==> src/rtl/mips_pkg.sv <==
// Shared datapath widths and packer FSM state encodings for the
// immediate-handling blocks.
package mips_pkg;

   localparam int WORD_WIDTH = 32;
   localparam int IMM_WIDTH  = 6;

   typedef enum logic [1:0] {
      ST_IDLE = 2'd0,
      ST_SCAN = 2'd1,
      ST_RESP = 2'd2
   } packer_state_t;

endpackage : mips_pkg

==> src/rtl/imm_chunk_cmp.sv <==
// Combinational check of one slice of upper bits against the replicated
// extension reference bit.
module imm_chunk_cmp #(
   parameter int CHUNK = 2
) (
   input  logic [CHUNK-1:0] bits,
   input  logic             ref_bit,
   output logic             mismatch
);

   assign mismatch = (bits != {CHUNK{ref_bit}});

endmodule : imm_chunk_cmp

==> src/rtl/imm_narrow_packer.sv <==
// Narrows a word to an immediate field and reports whether sign/zero extension
// of that field reproduces the word; the upper bits are checked CHUNK per clock.
module imm_narrow_packer
   import mips_pkg::*;
#(
   parameter int IN_WIDTH  = WORD_WIDTH,
   parameter int OUT_WIDTH = IMM_WIDTH,
   parameter int CHUNK     = 2
) (
   input  logic                 clk,
   input  logic                 rst_n,
   input  logic                 in_valid,
   output logic                 in_ready,
   input  logic [IN_WIDTH-1:0]  in_word,
   input  logic                 in_unsigned,
   output logic                 out_valid,
   input  logic                 out_ready,
   output logic [OUT_WIDTH-1:0] out_imm,
   output logic                 out_fits
);

   localparam int UPPER_W = IN_WIDTH - OUT_WIDTH;
   localparam int NCHUNK  = (CHUNK > 0) ? (UPPER_W / CHUNK) : 1;
   localparam int CNT_W   = (NCHUNK > 1) ? $clog2(NCHUNK) : 1;
   localparam logic [CNT_W-1:0] CNT_LAST = CNT_W'(NCHUNK - 1);

   generate
      if (OUT_WIDTH < 1 || UPPER_W < 1 || CHUNK < 1 || (UPPER_W % CHUNK) != 0) begin : g_bad_params
         $error("imm_narrow_packer: illegal IN_WIDTH/OUT_WIDTH/CHUNK combination");
      end
   endgenerate

   packer_state_t        state;
   logic [UPPER_W-1:0]   upper;
   logic [OUT_WIDTH-1:0] field;
   logic                 ref_bit;
   logic                 err;
   logic [CNT_W-1:0]     cnt;
   logic                 mismatch;

   // The upper bits are shifted down each SCAN cycle, so the comparator
   // always looks at the lowest slice instead of a variable part-select.
   imm_chunk_cmp #(
      .CHUNK (CHUNK)
   ) u_cmp (
      .bits     (upper[CHUNK-1:0]),
      .ref_bit  (ref_bit),
      .mismatch (mismatch)
   );

   // Handshake FSM, scan counter, sticky error and registered result.
   always_ff @(posedge clk) begin
      if (!rst_n) begin
         state     <= ST_IDLE;
         upper     <= '0;
         field     <= '0;
         ref_bit   <= 1'b0;
         err       <= 1'b0;
         cnt       <= '0;
         in_ready  <= 1'b1;
         out_valid <= 1'b0;
         out_imm   <= '0;
         out_fits  <= 1'b0;
      end else begin
         case (state)
            ST_IDLE: begin
               if (in_valid && in_ready) begin
                  upper    <= in_word[IN_WIDTH-1:OUT_WIDTH];
                  field    <= in_word[OUT_WIDTH-1:0];
                  ref_bit  <= in_unsigned ? 1'b0 : in_word[OUT_WIDTH-1];
                  err      <= 1'b0;
                  cnt      <= '0;
                  in_ready <= 1'b0;
                  state    <= ST_SCAN;
               end else begin
                  in_ready <= 1'b1;
               end
            end
            ST_SCAN: begin
               err   <= err | mismatch;
               upper <= upper >> CHUNK;
               cnt   <= cnt + CNT_W'(1);
               if (cnt == CNT_LAST) begin
                  // Fold in the final slice so the result is ready on RESP entry.
                  out_valid <= 1'b1;
                  out_imm   <= field;
                  out_fits  <= ~(err | mismatch);
                  state     <= ST_RESP;
               end else begin
                  state <= ST_SCAN;
               end
            end
            ST_RESP: begin
               if (out_ready) begin
                  out_valid <= 1'b0;
                  in_ready  <= 1'b1;
                  state     <= ST_IDLE;
               end else begin
                  state <= ST_RESP;
               end
            end
            default: begin
               out_valid <= 1'b0;
               in_ready  <= 1'b1;
               state     <= ST_IDLE;
            end
         endcase
      end
   end

endmodule : imm_narrow_packer

==> config.mk <==
export PLATFORM = ihp-sg13g2
export DESIGN_NAME = imm_narrow_packer
export DESIGN_NICKNAME = d
export VERILOG_FILES = /design/src/rtl/mips_pkg.sv /design/src/rtl/imm_chunk_cmp.sv /design/src/rtl/imm_narrow_packer.sv
export SDC_FILE = /design/constraint.sdc
export NUM_CORES = 1
export LEC_CHECK = 0
export ABC_AREA = 1
export BUFFER_PORTS_ARGS = -buffer_cell sg13g2_buf_4
export CAP_MARGIN = 20
export CORE_ASPECT_RATIO = 1.1
export CORE_MARGIN = 25
export CORE_UTILIZATION = 45
export DETAILED_ROUTE_END_ITERATION = 8
export HOLD_SLACK_MARGIN = 0.15
export PLACE_DENSITY = 0.77
export SETUP_SLACK_MARGIN = 0.05
export SYNTH_ARGS = -nofsm -noshare
export SYNTH_HDL_FRONTEND = slang
export SYNTH_SLANG_ARGS = --single-unit
==> constraint.sdc <==
create_clock -name clk -period 1.12 [get_ports clk]
set_clock_uncertainty 0.2 [all_clocks]
set_input_delay 0.112 -clock clk [delete_from_list [all_inputs] [get_ports clk]]
set_output_delay 0.112 -clock clk [all_outputs]
set_load 0.005 [all_outputs]
* Word-level counts from Yosys, hierarchy flattened *
Index checks and enable logic that the tools add are counted.
Widths: inputs -> output; s select.

storage, ports and cells
  register bits after elaboration = 49
  bits of input ports = 37
  logic and storage cells = 47

cells by class
  $add $sub $neg = 1
  equality and inequality tests = 7
  multiplexer cells = 17
  bitwise logic cells = 4
  reduce and logical (&&, ||, !) cells = 8

operator list
  operator             number
  $pmux 26 s2          1
  $mux 26              1
  $pmux 4 s2           1
  $reduce_and 2->1     4
  $mux 1               6
  $mux 2               3
  $ne 2x2->1 const B   3
  $pmux 1 s3           2
  $pmux 2 s3           1
  $add 4x1->4 const B  1
  $eq 4x4->1 const B   1
  $mux 4               1
  $not 1->1            3
  $reduce_and 3->1     1
  $eq 2x1->1 const B   1
  $eq 2x2->1 const B   1
  $logic_not 2->1      1
  $ne 2x2->1           1
  $pmux 1 s2           1
  $reduce_bool 2->1    1
  $logic_and 1x1->1    1
  $or 1x1->1           1

* Logic depth before layout (Yosys ltp) *
Gate-level depths: netlist of the first run.

  depth in word-level cells = 3
  mapped depth = 8

* By module *
A second synthesis of the first run with hierarchy kept.

unflattened totals
  cells, all modules = 325
  area, all modules = 4771.9 um2

by module, submodules not included
  module             instances  cells an instance  area each (um2)  seq. area each (um2)
  imm_narrow_packer  1          317                4704.7           2400.5
  imm_chunk_cmp      1          8                  67.1             0.0

* Least setup slack after synthesis of the first run *
OpenSTA, ideal clock, no wires.

  path type = reg-to-reg
  from = register state[1]
  to = register upper[15]
  data arrival time = 0.774 ns
  required time = 0.801 ns
  slack = 0.027 ns
  cell stages (with the launch flop) = 8
  buffers on the path = 2
  path through = dfrbpq_1 > nor2_2 > a21oi_2 > inv_4 > buf_8 > buf_16 > nor2_2 > nor2_1

between the ends
  longest elaborated chain between the ends = 3
  elaborated cells between the ends (all ways) = 6
  those cells by class = 2 x eq/ne; 1 x mux; 3 x reduce/logical

RTL lines
  item                                                              line                     text
  from (decl)                                                       imm_narrow_packer.sv:33  packer_state_t state;
  from (signal assigned)                                            imm_narrow_packer.sv:54  state <= ST_IDLE;
  from (signal assigned)                                            imm_narrow_packer.sv:74  state <= ST_SCAN;
  from (signal assigned)                                            imm_narrow_packer.sv:88  state <= ST_RESP;
  $eq 2x1->1 or $logic_not 2->1 (tied branches)                     imm_narrow_packer.sv:65  case (state)
  $reduce_bool 2->1 (no source line) or $ne 2x2->1 (tied branches)  n/a
  $reduce_and 2->1 (no source line)                                 n/a
  to (signal assigned)                                              imm_narrow_packer.sv:68  upper <= in_word[IN_WIDTH-1:OUT_WIDTH];
  to (signal assigned)                                              imm_narrow_packer.sv:81  upper <= upper >> CHUNK;
  to (decl)                                                         imm_narrow_packer.sv:34  logic [UPPER_W-1:0] upper;

Several ways; a longest one is shown, not always the timed one.
A chain may end at the register's enable or synchronous reset.

==> impl_metrics.env, run 1 <==
export IMPL_grt_pass1_wl_um=15400
export IMPL_initial_core_util_pct=47.1
export IMPL_slew_viol_final=0
export IMPL_cts_buffer_depth=2
export IMPL_overflow=0
export IMPL_syn_area_um2=4610
export IMPL_grtUsageTotal_pct=6.01
export IMPL_slowest_stage="dlygate4sd3_1"
export IMPL_synthCells=317
export IMPL_synth_warnings=1
export IMPL_crit_required_ps=1030
export IMPL_hp_class="in2reg"
export IMPL_top_layer="Metal5"
export IMPL_p_leak_nw=224
export IMPL_grt_pass1_vias=2541
export IMPL_cts_buffers_inserted=9
export IMPL_cp_num_buf_inv=4
export IMPL_reg2reg_depth=6
export IMPL_cts_sinks=49
export IMPL_whs_endpoint="upper[0]"
export IMPL_routabilityCongestion=0.500
export IMPL_port_buffers=45
export IMPL_crit_path_end_kind="flip-flop"
export IMPL_ys_seq_area_share_pct=52.1
export IMPL_crit_cells=6
export IMPL_die_y_um=156
export IMPL_via_per_inst=4.88
export IMPL_max_freq_mhz=879
export IMPL_wl_um=10000
export IMPL_io_pins=46
export IMPL_setup_viol=4
export IMPL_mostFrequentLayoutCell="o21ai_1"
export IMPL_antenna_found_initial=0
export IMPL_cts_htree_levels=3
export IMPL_status="complete, but fails checks"
export IMPL_hold_viol_final=4
export IMPL_drive_above_1_share_pct=25.6
export IMPL_nets=544
export IMPL_regToRegStartpoint="state[0]"
export IMPL_drv_fanout=0
export IMPL_path_max_fanout=7
export IMPL_critPathTopFamily="buffers and inverters"
export IMPL_grt_max_degree=9
export IMPL_first_pass_iters=4
export IMPL_setup_slack_ps=-17.2
export IMPL_vias=2500
export IMPL_avgSynthCellArea_um2=14.5
export IMPL_peakVddDrop_v=0.00358
export IMPL_crit_arrival_ps=1050
export IMPL_wl_per_cell_um=19.5
export IMPL_coreArea_um2=9800
export IMPL_root_buffer="buf_4"
export IMPL_worstSkewPairLatency_ps=230
export IMPL_slew_headroom_pct=91.8
export IMPL_slowest_delay_ps=450
export IMPL_reg2reg_to="upper[13]"
export IMPL_dieWidth_um=147
export IMPL_drc=0
export IMPL_cts_tree="built"
export IMPL_final_util_pct=73.2
export IMPL_metal3_length_um=3810
export IMPL_post_dp_hpwl_um=6790
export IMPL_rows=27
export IMPL_ys_ff_latch=49
export IMPL_maxCapViolCount=0
export IMPL_clkTransAtPathRegs_ps=50
export IMPL_p_per_area_nw_per_um2=558
export IMPL_nWellTaps=0
export IMPL_violations="negative hold slack, negative setup slack"
export IMPL_syn2layout_area_growth_pct=55.6
export IMPL_critical_path_class="in2reg"
export IMPL_nFillCells=447
export IMPL_rsz0062_at_grt="true"
export IMPL_cp_cell_sequence="buf_4, buf_8, dlygate4sd3_1, buf_2, o21ai_1, a21oi_1"
export IMPL_route_metal4_wl_um=312
export IMPL_startpoint_type="primary input"
export IMPL_drt_metal2_wl_um=5840
export IMPL_final_cell_mix="o21ai_1, buf_4, dlygate4sd3_1"
export IMPL_max_slew_worst_pin_slew_ps=206
export IMPL_period_minus_slack_ps=1140
export IMPL_fin_crit_sh_pct=102
export IMPL_hp_start="rst_n"
export IMPL_synthDistinctLibCells=21
export IMPL_dpl_instance_area_um2=5820
export IMPL_hold_depth=3
export IMPL_reg2reg_slack_ps=0
export IMPL_ant_nets=0
export IMPL_diodes=0
export IMPL_final_area_um2=7170
export IMPL_timing_hold_ws_ps=-131
export IMPL_die_area_um2=22900
export IMPL_drt_iter0_drc=190
## worst max-delay path by stage
stage	from	endpoint	slack [ps]
floorplan	in_ready	upper[15]	50
global placement	state[1]	upper[2]	20
detailed placement	state[1]	upper[2]	-20
CTS	state[0]	out_fits	40
global route	state[0]	out_imm[5]	-80
finish	rst_n	field[2]	-20
## worst reg2reg max path, stage by stage, from the launching register on
cell and delay, ps:
dfrbpq_2 210, nor2_2 100, a21oi_2 120, buf_2 110
buf_8 80, o21ai_1 130, nor2_1 60
## kinds of logic (layout without fill, tap and decap cells)
kind of cell / Yosys count / count (layout) / share of synthesized area, %
AO/OA/AOI/OAI: 75 / 75 / 14.9
buffers and inverters: 57 / 204 / 9.76
flip-flops: 49 / 49 / 52.1
AND/OR/NAND/NOR: 135 / 135 / 23.1
other: 1 / 49 / 0.157
## power by group
group / internal (W) / total [W] / switching [W]
Clock: 0.000315 / 0.000707 / 0.000392
Combinational: 0.000411 / 0.000731 / 0.000320
Sequential: 0.00252 / 0.00256 / 0.0000419
Total: 0.00325 / 0.00400 / 0.000753
## metrics by stage
step	TNS [ps]	worst slack, ps	cells	hold slack (ps)	power (W)
after floorplan	0	51.3	365	21.6	0.00291
after global placement	0	21.3	431	80.1	0.00308
after detailed placement	-25.6	-24.6	431	83.6	0.00309
after CTS	0	35.2	504	-154	0.00395
after global routing	-815	-76.7	512	-157	0.00418
final	-37.3	-17.2	512	-131	0.00400
## per-layer routing
layer	track usage, %	vias to the layer above
Metal1	-	1372
Metal2	16.9	1061
Metal3	8.22	63
Metal4	0.0609	4
Metal5	0	-
## repair_timing
item / in CTS / in global routing
cloned: 0 / 0
endpoints found under the hold margin: 49 / 26
gates resized for setup: 19 / 33
hold buffers: 46 / 5
endpoints found under the setup margin: 33 / 46
setup buffers: 11 / 3
pin swaps: 6 / 16
## registers in the layout, indices dropped and copies added (netlist names)
register,flops
field,6
out_valid,1
ref_bit,1
cnt,4
err,1
out_imm,6
upper,26
state,2
in_ready,1
out_fits,1
## Yosys cell counts
cell	n	area (µm²)
o21ai_1	58	526
nor2_1	55	399
nand2_1	53	385
dfrbpq_1	49	2400
inv_1	38	207
a21oi_1	16	145
nor2_2	10	109
buf_2	8	72.6
buf_1	6	43.5
nand2b_1	4	36.3
nand3_1	4	36.3
buf_8	3	70.8
nor2b_1	3	27.2
nor3_1	2	18.1
nor3_2	2	32.7
a21oi_2	1	14.5
buf_16	1	45.4
inv_4	1	10.9
nand2_2	1	10.9
nand3b_1	1	12.7
tiehi	1	7.26
## cell type report
type | instances | area, µm² | share of cell area, %
clock inverter | 7 | 38.1 | 0.531
timing repair buffer | 149 | 2150 | 30.0
clock buffer | 9 | 131 | 1.82
inverter | 39 | 220 | 3.06
tie | 49 | 356 | 4.96
multi-input combinational | 210 | 1870 | 26.0
sequential | 49 | 2410 | 33.6
No activity file was read; power rests on OpenSTA's default activity.
==> inputs of run 2 (changes only) <==
--- a/config.mk
+++ b/config.mk
@@ -13,7 +13,7 @@
 export CORE_UTILIZATION = 45
 export DETAILED_ROUTE_END_ITERATION = 8
 export HOLD_SLACK_MARGIN = 0.15
-export PLACE_DENSITY = 0.77
+export PLACE_DENSITY = 0.74
 export SETUP_SLACK_MARGIN = 0.05
 export SYNTH_ARGS = -nofsm -noshare
 export SYNTH_HDL_FRONTEND = slang
==> constraint.sdc (replaced) <==
create_clock -name clk -period 1.1 [get_ports clk]
set_clock_uncertainty 0.2 [all_clocks]
set_input_delay 0.11 -clock clk [delete_from_list [all_inputs] [get_ports clk]]
set_output_delay 0.11 -clock clk [all_outputs]
set_load 0.005 [all_outputs]
==> run 2 against run 1 <==
  * The run ends with negative setup slack unresolved
  * Via count rose by 0.40%
  * Sequential share of layout area is 0.30 points lower
  * Core utilization rose by 0.67 points
  * Largest cell class unchanged
  * Die area stayed put
  * Critical path depth is the same
  * Final area up 0.91%
  * First-iteration DRC count is 2.6% higher
  * Combinational power up 4.7%
==> impl_metrics.env, run 2 (synthesis results as in run 1) <==
export IMPL_path_max_fanout=8
export IMPL_coreArea_um2=9800
export IMPL_reg2reg_to="upper[9]"
export IMPL_overflow=0
export IMPL_drt_metal2_wl_um=5730
export IMPL_crit_path_end_kind="flip-flop"
export IMPL_slowest_delay_ps=210
export IMPL_grt_pass1_vias=2464
export IMPL_dieWidth_um=147
export IMPL_cts_sinks=49
export IMPL_crit_arrival_ps=1080
export IMPL_antenna_found_initial=0
export IMPL_hp_class="in2reg"
export IMPL_peakVddDrop_v=0.00451
export IMPL_metal3_length_um=3950
export IMPL_mostFrequentLayoutCell="o21ai_1"
export IMPL_whs_endpoint="field[5]"
export IMPL_critical_path_class="reg2reg"
export IMPL_final_cell_mix="o21ai_1, buf_4, tiehi"
export IMPL_startpoint_type="flip-flop"
export IMPL_drt_iter0_drc=195
export IMPL_cts_buffer_depth=2
export IMPL_wl_per_cell_um=19.8
export IMPL_status="complete, but fails checks"
export IMPL_root_buffer="buf_4"
export IMPL_post_dp_hpwl_um=6700
export IMPL_port_buffers=45
export IMPL_nets=536
export IMPL_max_freq_mhz=862
export IMPL_maxCapViolCount=0
export IMPL_die_area_um2=22900
export IMPL_setup_slack_ps=-60.1
export IMPL_vias=2510
export IMPL_ant_nets=0
export IMPL_via_per_inst=4.98
export IMPL_p_leak_nw=230
export IMPL_setup_viol=33
export IMPL_cts_tree="built"
export IMPL_routabilityCongestion=0.508
export IMPL_regToRegStartpoint="state[0]"
export IMPL_top_register="upper"
export IMPL_hold_viol_final=0
export IMPL_crit_required_ps=1020
export IMPL_rows=27
export IMPL_diodes=0
export IMPL_fin_crit_sh_pct=105
export IMPL_period_minus_slack_ps=1160
export IMPL_drc=0
export IMPL_drive_above_1_share_pct=29.4
export IMPL_clkTransAtPathRegs_ps=50
export IMPL_slew_headroom_pct=92.4
export IMPL_finalSetupTns_ps=-573
export IMPL_cts_htree_levels=3
export IMPL_io_pins=46
export IMPL_first_pass_iters=6
export IMPL_slowest_stage="dfrbpq_2"
export IMPL_hold_depth=6
export IMPL_p_per_area_nw_per_um2=568
export IMPL_wl_um=10000
export IMPL_initial_core_util_pct=47.1
export IMPL_reg2reg_depth=6
export IMPL_slew_viol_final=0
export IMPL_grtUsageTotal_pct=5.90
export IMPL_hp_start="in_valid"
export IMPL_reg2reg_slack_ps=-60
export IMPL_route_metal4_wl_um=332
export IMPL_grt_pass1_wl_um=15400
export IMPL_largestRegisters="upper: 26 flops, field: 6 flops, out_imm: 6 flops"
export IMPL_max_slew_worst_pin_slew_ps=191
export IMPL_grt_max_degree=9
export IMPL_dp_cells=429
export IMPL_cp_cell_sequence="nor2_2, a21oi_2, buf_8, buf_16, o21ai_1, nor2_1"
export IMPL_cts_buffers_inserted=9
export IMPL_instances_no_fill=504
export IMPL_worstSkewPairLatency_ps=230
export IMPL_die_y_um=156
export IMPL_nWellTaps=0
export IMPL_rsz0062_at_grt="true"
export IMPL_drv_fanout=0
export IMPL_violations="negative setup slack"
export IMPL_place_ws_ps=-65.5
export IMPL_largest_register_ff_count=26
export IMPL_syn2layout_area_growth_pct=57.0
export IMPL_timing_hold_ws_ps=37.4
run 2: cell count changes in the layout (fill, tap and decap cells not counted), sizes merged:
cell         delta
buf             -3
dlygate4sd3     -5
run 2: worst max path at each step:
stage / cells after the start / to / start / slack (ps)
2_1_floorplan: 7 / upper[15] / in_ready / 40
3_3_place_gp: 8 / upper[23] / state[1] / -30
3_5_place_dp: 8 / upper[19] / state[1] / -70
4_1_cts: 6 / upper[4] / state[1] / -1
5_1_grt: 6 / upper[20] / state[1] / -110
6_report: 6 / upper[9] / state[0] / -60
run 2: layer usage:
layer / track usage, % / vias to the layer above / part of all wire (%)
Metal2: 16.1 / 1074 / 57
Metal5: 0 / - / 0
Metal1: - / 1358 / -
Metal4: 0 / 0 / 3.3
Metal3: 8.51 / 78 / 39
run 2: layout make-up:
class	instances	area, µm²
multi-input combinational	210	1930
fill	412	2560
sequential	49	2410
tie	49	356
inverter	39	220
clock inverter	7	38.1
timing repair buffer	141	2160
clock buffer	9	131
run 2: critical path, delay by kind of cell, from the launching register on:
| kind | cells | cell delay, ps |
|---|---|---|
| flops | 1 | 210 |
| simple gates | 2 | 160 |
| buf+inv | 2 | 200 |
| compound gates | 2 | 290 |
run 2: power breakdown:
part | switching (W) | total [W] | internal (W)
logic | 0.000341 | 0.000765 | 0.000424
registers | 0.0000452 | 0.00261 | 0.00257
clock network | 0.000414 | 0.000735 | 0.000321
total | 0.000800 | 0.00411 | 0.00331
run 2: stage by stage:
stage,cell area [µm²],power [W],util (%)
floorplan,4960,0.00296,-
global placement,5760,0.00311,58.8
detailed placement,5760,0.00313,58.8
CTS,6850,0.00401,69.9
global route,7240,0.00429,73.9
finish,7240,0.00411,73.9
run 2: what timing repair did:
item                                    in CTS  in global routing
endpoints found under the setup margin      36                 48
pin swaps                                   25                 22
hold endpoints to repair                    49                 43
resized for setup                           36                 50
setup buffers                                6                  7
hold buffers                                41                  6
==> inputs of run 3 (changes only) <==
--- a/config.mk
+++ b/config.mk
@@ -8,12 +8,14 @@
 export ABC_AREA = 1
 export BUFFER_PORTS_ARGS = -buffer_cell sg13g2_buf_4
 export CAP_MARGIN = 20
+export CELL_PAD_IN_SITES_DETAIL_PLACEMENT = 1
+export CELL_PAD_IN_SITES_GLOBAL_PLACEMENT = 1
 export CORE_ASPECT_RATIO = 1.1
 export CORE_MARGIN = 25
-export CORE_UTILIZATION = 45
+export CORE_UTILIZATION = 44
 export DETAILED_ROUTE_END_ITERATION = 8
 export HOLD_SLACK_MARGIN = 0.15
-export PLACE_DENSITY = 0.74
+export PLACE_DENSITY = 0.89
 export SETUP_SLACK_MARGIN = 0.05
 export SYNTH_ARGS = -nofsm -noshare
 export SYNTH_HDL_FRONTEND = slang
==> constraint.sdc (replaced) <==
create_clock -name clk -period 1.1 [get_ports clk]
set_clock_uncertainty 0.2 [all_clocks]
set_input_delay 0.11 -clock clk [delete_from_list [all_inputs] [get_ports clk]]
set_output_delay 0.11 -clock clk [all_outputs]
set_load 0.02 [all_outputs]
==> run 3 against run 2 <==
  * The run still ends with negative setup slack unresolved
  * Sequential share of layout area is 0.96 points lower
  * Combinational power is 15% higher
  * Global-route usage up 2.1 points
  * Hold slack improved by 41 ps
  * Clock-buffer cell count is the same
  * First-iteration DRC count up 5.6%
  * Wire length rose by 53%
  * Sequential power hardly changed
  * Via count grew 16%
  * Final area grew 3.0%
  * Total power up 4.2%
  * Critical endpoint is now upper[12]
  * Largest power group unchanged
==> impl_metrics.env, run 3 (synthesis results as in run 1) <==
export IMPL_regToRegStartpoint="state[0]"
export IMPL_grt_pass1_vias=2851
export IMPL_cts_buffer_depth=2
export IMPL_port_buffers=45
export IMPL_initial_core_util_pct=44.9
export IMPL_reg2reg_depth=6
export IMPL_setup_slack_ps=-122
export IMPL_final_area_um2=7450
export IMPL_vias=2906
export IMPL_antenna_found_initial=0
export IMPL_crit_required_ps=1030
export IMPL_setup_viol=26
export IMPL_cts_htree_levels=3
export IMPL_critPathLaunch="state[0]"
export IMPL_drc=0
export IMPL_reg2reg_slack_ps=-120
export IMPL_path_max_fanout=8
export IMPL_rsz0062_at_grt="true"
export IMPL_hp_class="in2reg"
export IMPL_violations="negative setup slack"
export IMPL_crit_arrival_ps=1150
export IMPL_coreArea_um2=10300
export IMPL_via_per_inst=5.65
export IMPL_final_cell_mix="o21ai_1, buf_4, dlygate4sd3_1"
export IMPL_status="complete, but fails checks"
export IMPL_syn2layout_area_growth_pct=61.7
export IMPL_slew_viol_final=0
export IMPL_grt_pass1_wl_um=20400
export IMPL_largest_register_ff_count=26
export IMPL_slew_headroom_pct=92.2
export IMPL_dieWidth_um=148
export IMPL_cts_tree="built"
export IMPL_post_dp_hpwl_um=7760
export IMPL_grtUsageTotal_pct=8.01
export IMPL_ant_nets=0
export IMPL_rows=28
export IMPL_final_util_pct=72.6
export IMPL_cts_buffers_inserted=9
export IMPL_top_register="upper"
export IMPL_fin_crit_sh_pct=111
export IMPL_grt_max_degree=9
export IMPL_worstSkewPairLatency_ps=250
export IMPL_diodes=0
export IMPL_largestRegisters="upper: 26 flops, field: 6 flops, out_imm: 6 flops"
export IMPL_io_pins=46
export IMPL_use_metal4_pct=0.345
export IMPL_place_ws_ps=-73.4
export IMPL_critical_path_class="reg2reg"
export IMPL_die_y_um=157
export IMPL_top_usage_layer="Metal2"
export IMPL_nets=546
export IMPL_nWellTaps=0
export IMPL_hold_depth=6
export IMPL_worstSetupEndpoint="upper[12]"
export IMPL_metal3_usage_pct=9.51
export IMPL_dpl_instance_area_um2=5760
export IMPL_reg2reg_to="upper[12]"
export IMPL_maxCapViolCount=0
export IMPL_drt_iter0_drc=206
export IMPL_peakVddDrop_v=0.0104
export IMPL_cts_sinks=49
export IMPL_first_pass_iters=4
export IMPL_wl_per_cell_um=29.8
export IMPL_max_slew_worst_pin_slew_ps=196
export IMPL_mostFrequentLayoutCell="o21ai_1"
export IMPL_max_freq_mhz=818
export IMPL_overflow=0
export IMPL_hold_viol_final=0
export IMPL_drive_above_1_share_pct=27.8
export IMPL_crit_path_end_kind="flip-flop"
export IMPL_p_leak_nw=183
export IMPL_drv_fanout=0
export IMPL_die_area_um2=23200
export IMPL_period_minus_slack_ps=1220
export IMPL_use_metal2_pct=24.2
export IMPL_root_buffer="buf_4"
export IMPL_startpoint_type="flip-flop"
export IMPL_routabilityCongestion=0.497
export IMPL_p_per_area_nw_per_um2=575
export IMPL_finalSetupTns_ps=-771
export IMPL_wl_um=15300
export IMPL_clkTransAtPathRegs_ps=60
run 3: per-layer routing:
| layer | wire length [µm] | vias up |
|---|---|---|
| Metal4 | 1090 | 0 |
| Metal1 | - | 1372 |
| Metal3 | 5240 | 132 |
| Metal5 | 0 | - |
| Metal2 | 8980 | 1402 |
run 3: layout make-up:
type | instances | area (µm²)
clock buffers | 9 | 131
clock inverters | 7 | 38.1
fillers | 651 | 2810
inverters | 39 | 223
multi-input cells | 210 | 1890
flip-flops and latches | 49 | 2410
tie cells | 49 | 356
repair buffers | 151 | 2400
run 3: critical path, cell delays in order, from the launching register on:
cell and delay (ps):
dfrbpq_2 210, nor2_2 90, a21oi_2 120, buf_8 130, buf_16 80, o21ai_1 170
nor2_1 100
run 3: through the flow:
step | instances | hold WS [ps] | total power [W]
after global placement | 430 | 80.0 | 0.00313
after floorplan | 365 | 19.6 | 0.00296
after detailed placement | 430 | 82.4 | 0.00315
after global routing | 514 | 66.5 | 0.00445
final | 514 | 78.1 | 0.00428
after CTS | 509 | 29.3 | 0.00413
run 3: how the worst min path moves through the flow:
stage                          start         to  slack [ps]
after floorplan           in_word[5]   field[5]          20
after global placement      field[0]   field[0]          80
after detailed placement    field[2]   field[2]          80
after CTS                   in_valid    ref_bit          30
after global routing        in_valid    ref_bit          70
final                       in_valid  upper[24]          80
run 3: where the power goes:
part           switching, W  internal [W]
Combinational      0.000411      0.000465
Clock              0.000466      0.000322
Sequential        0.0000574       0.00256
Total              0.000935       0.00335
run 3: what timing repair did:
item,in CTS,in global routing
setup endpoints to repair,39,48
hold buffers,55,1
setup buffers,8,5
pin swaps,34,21
gates resized for setup,51,35
hold endpoints to repair,49,20
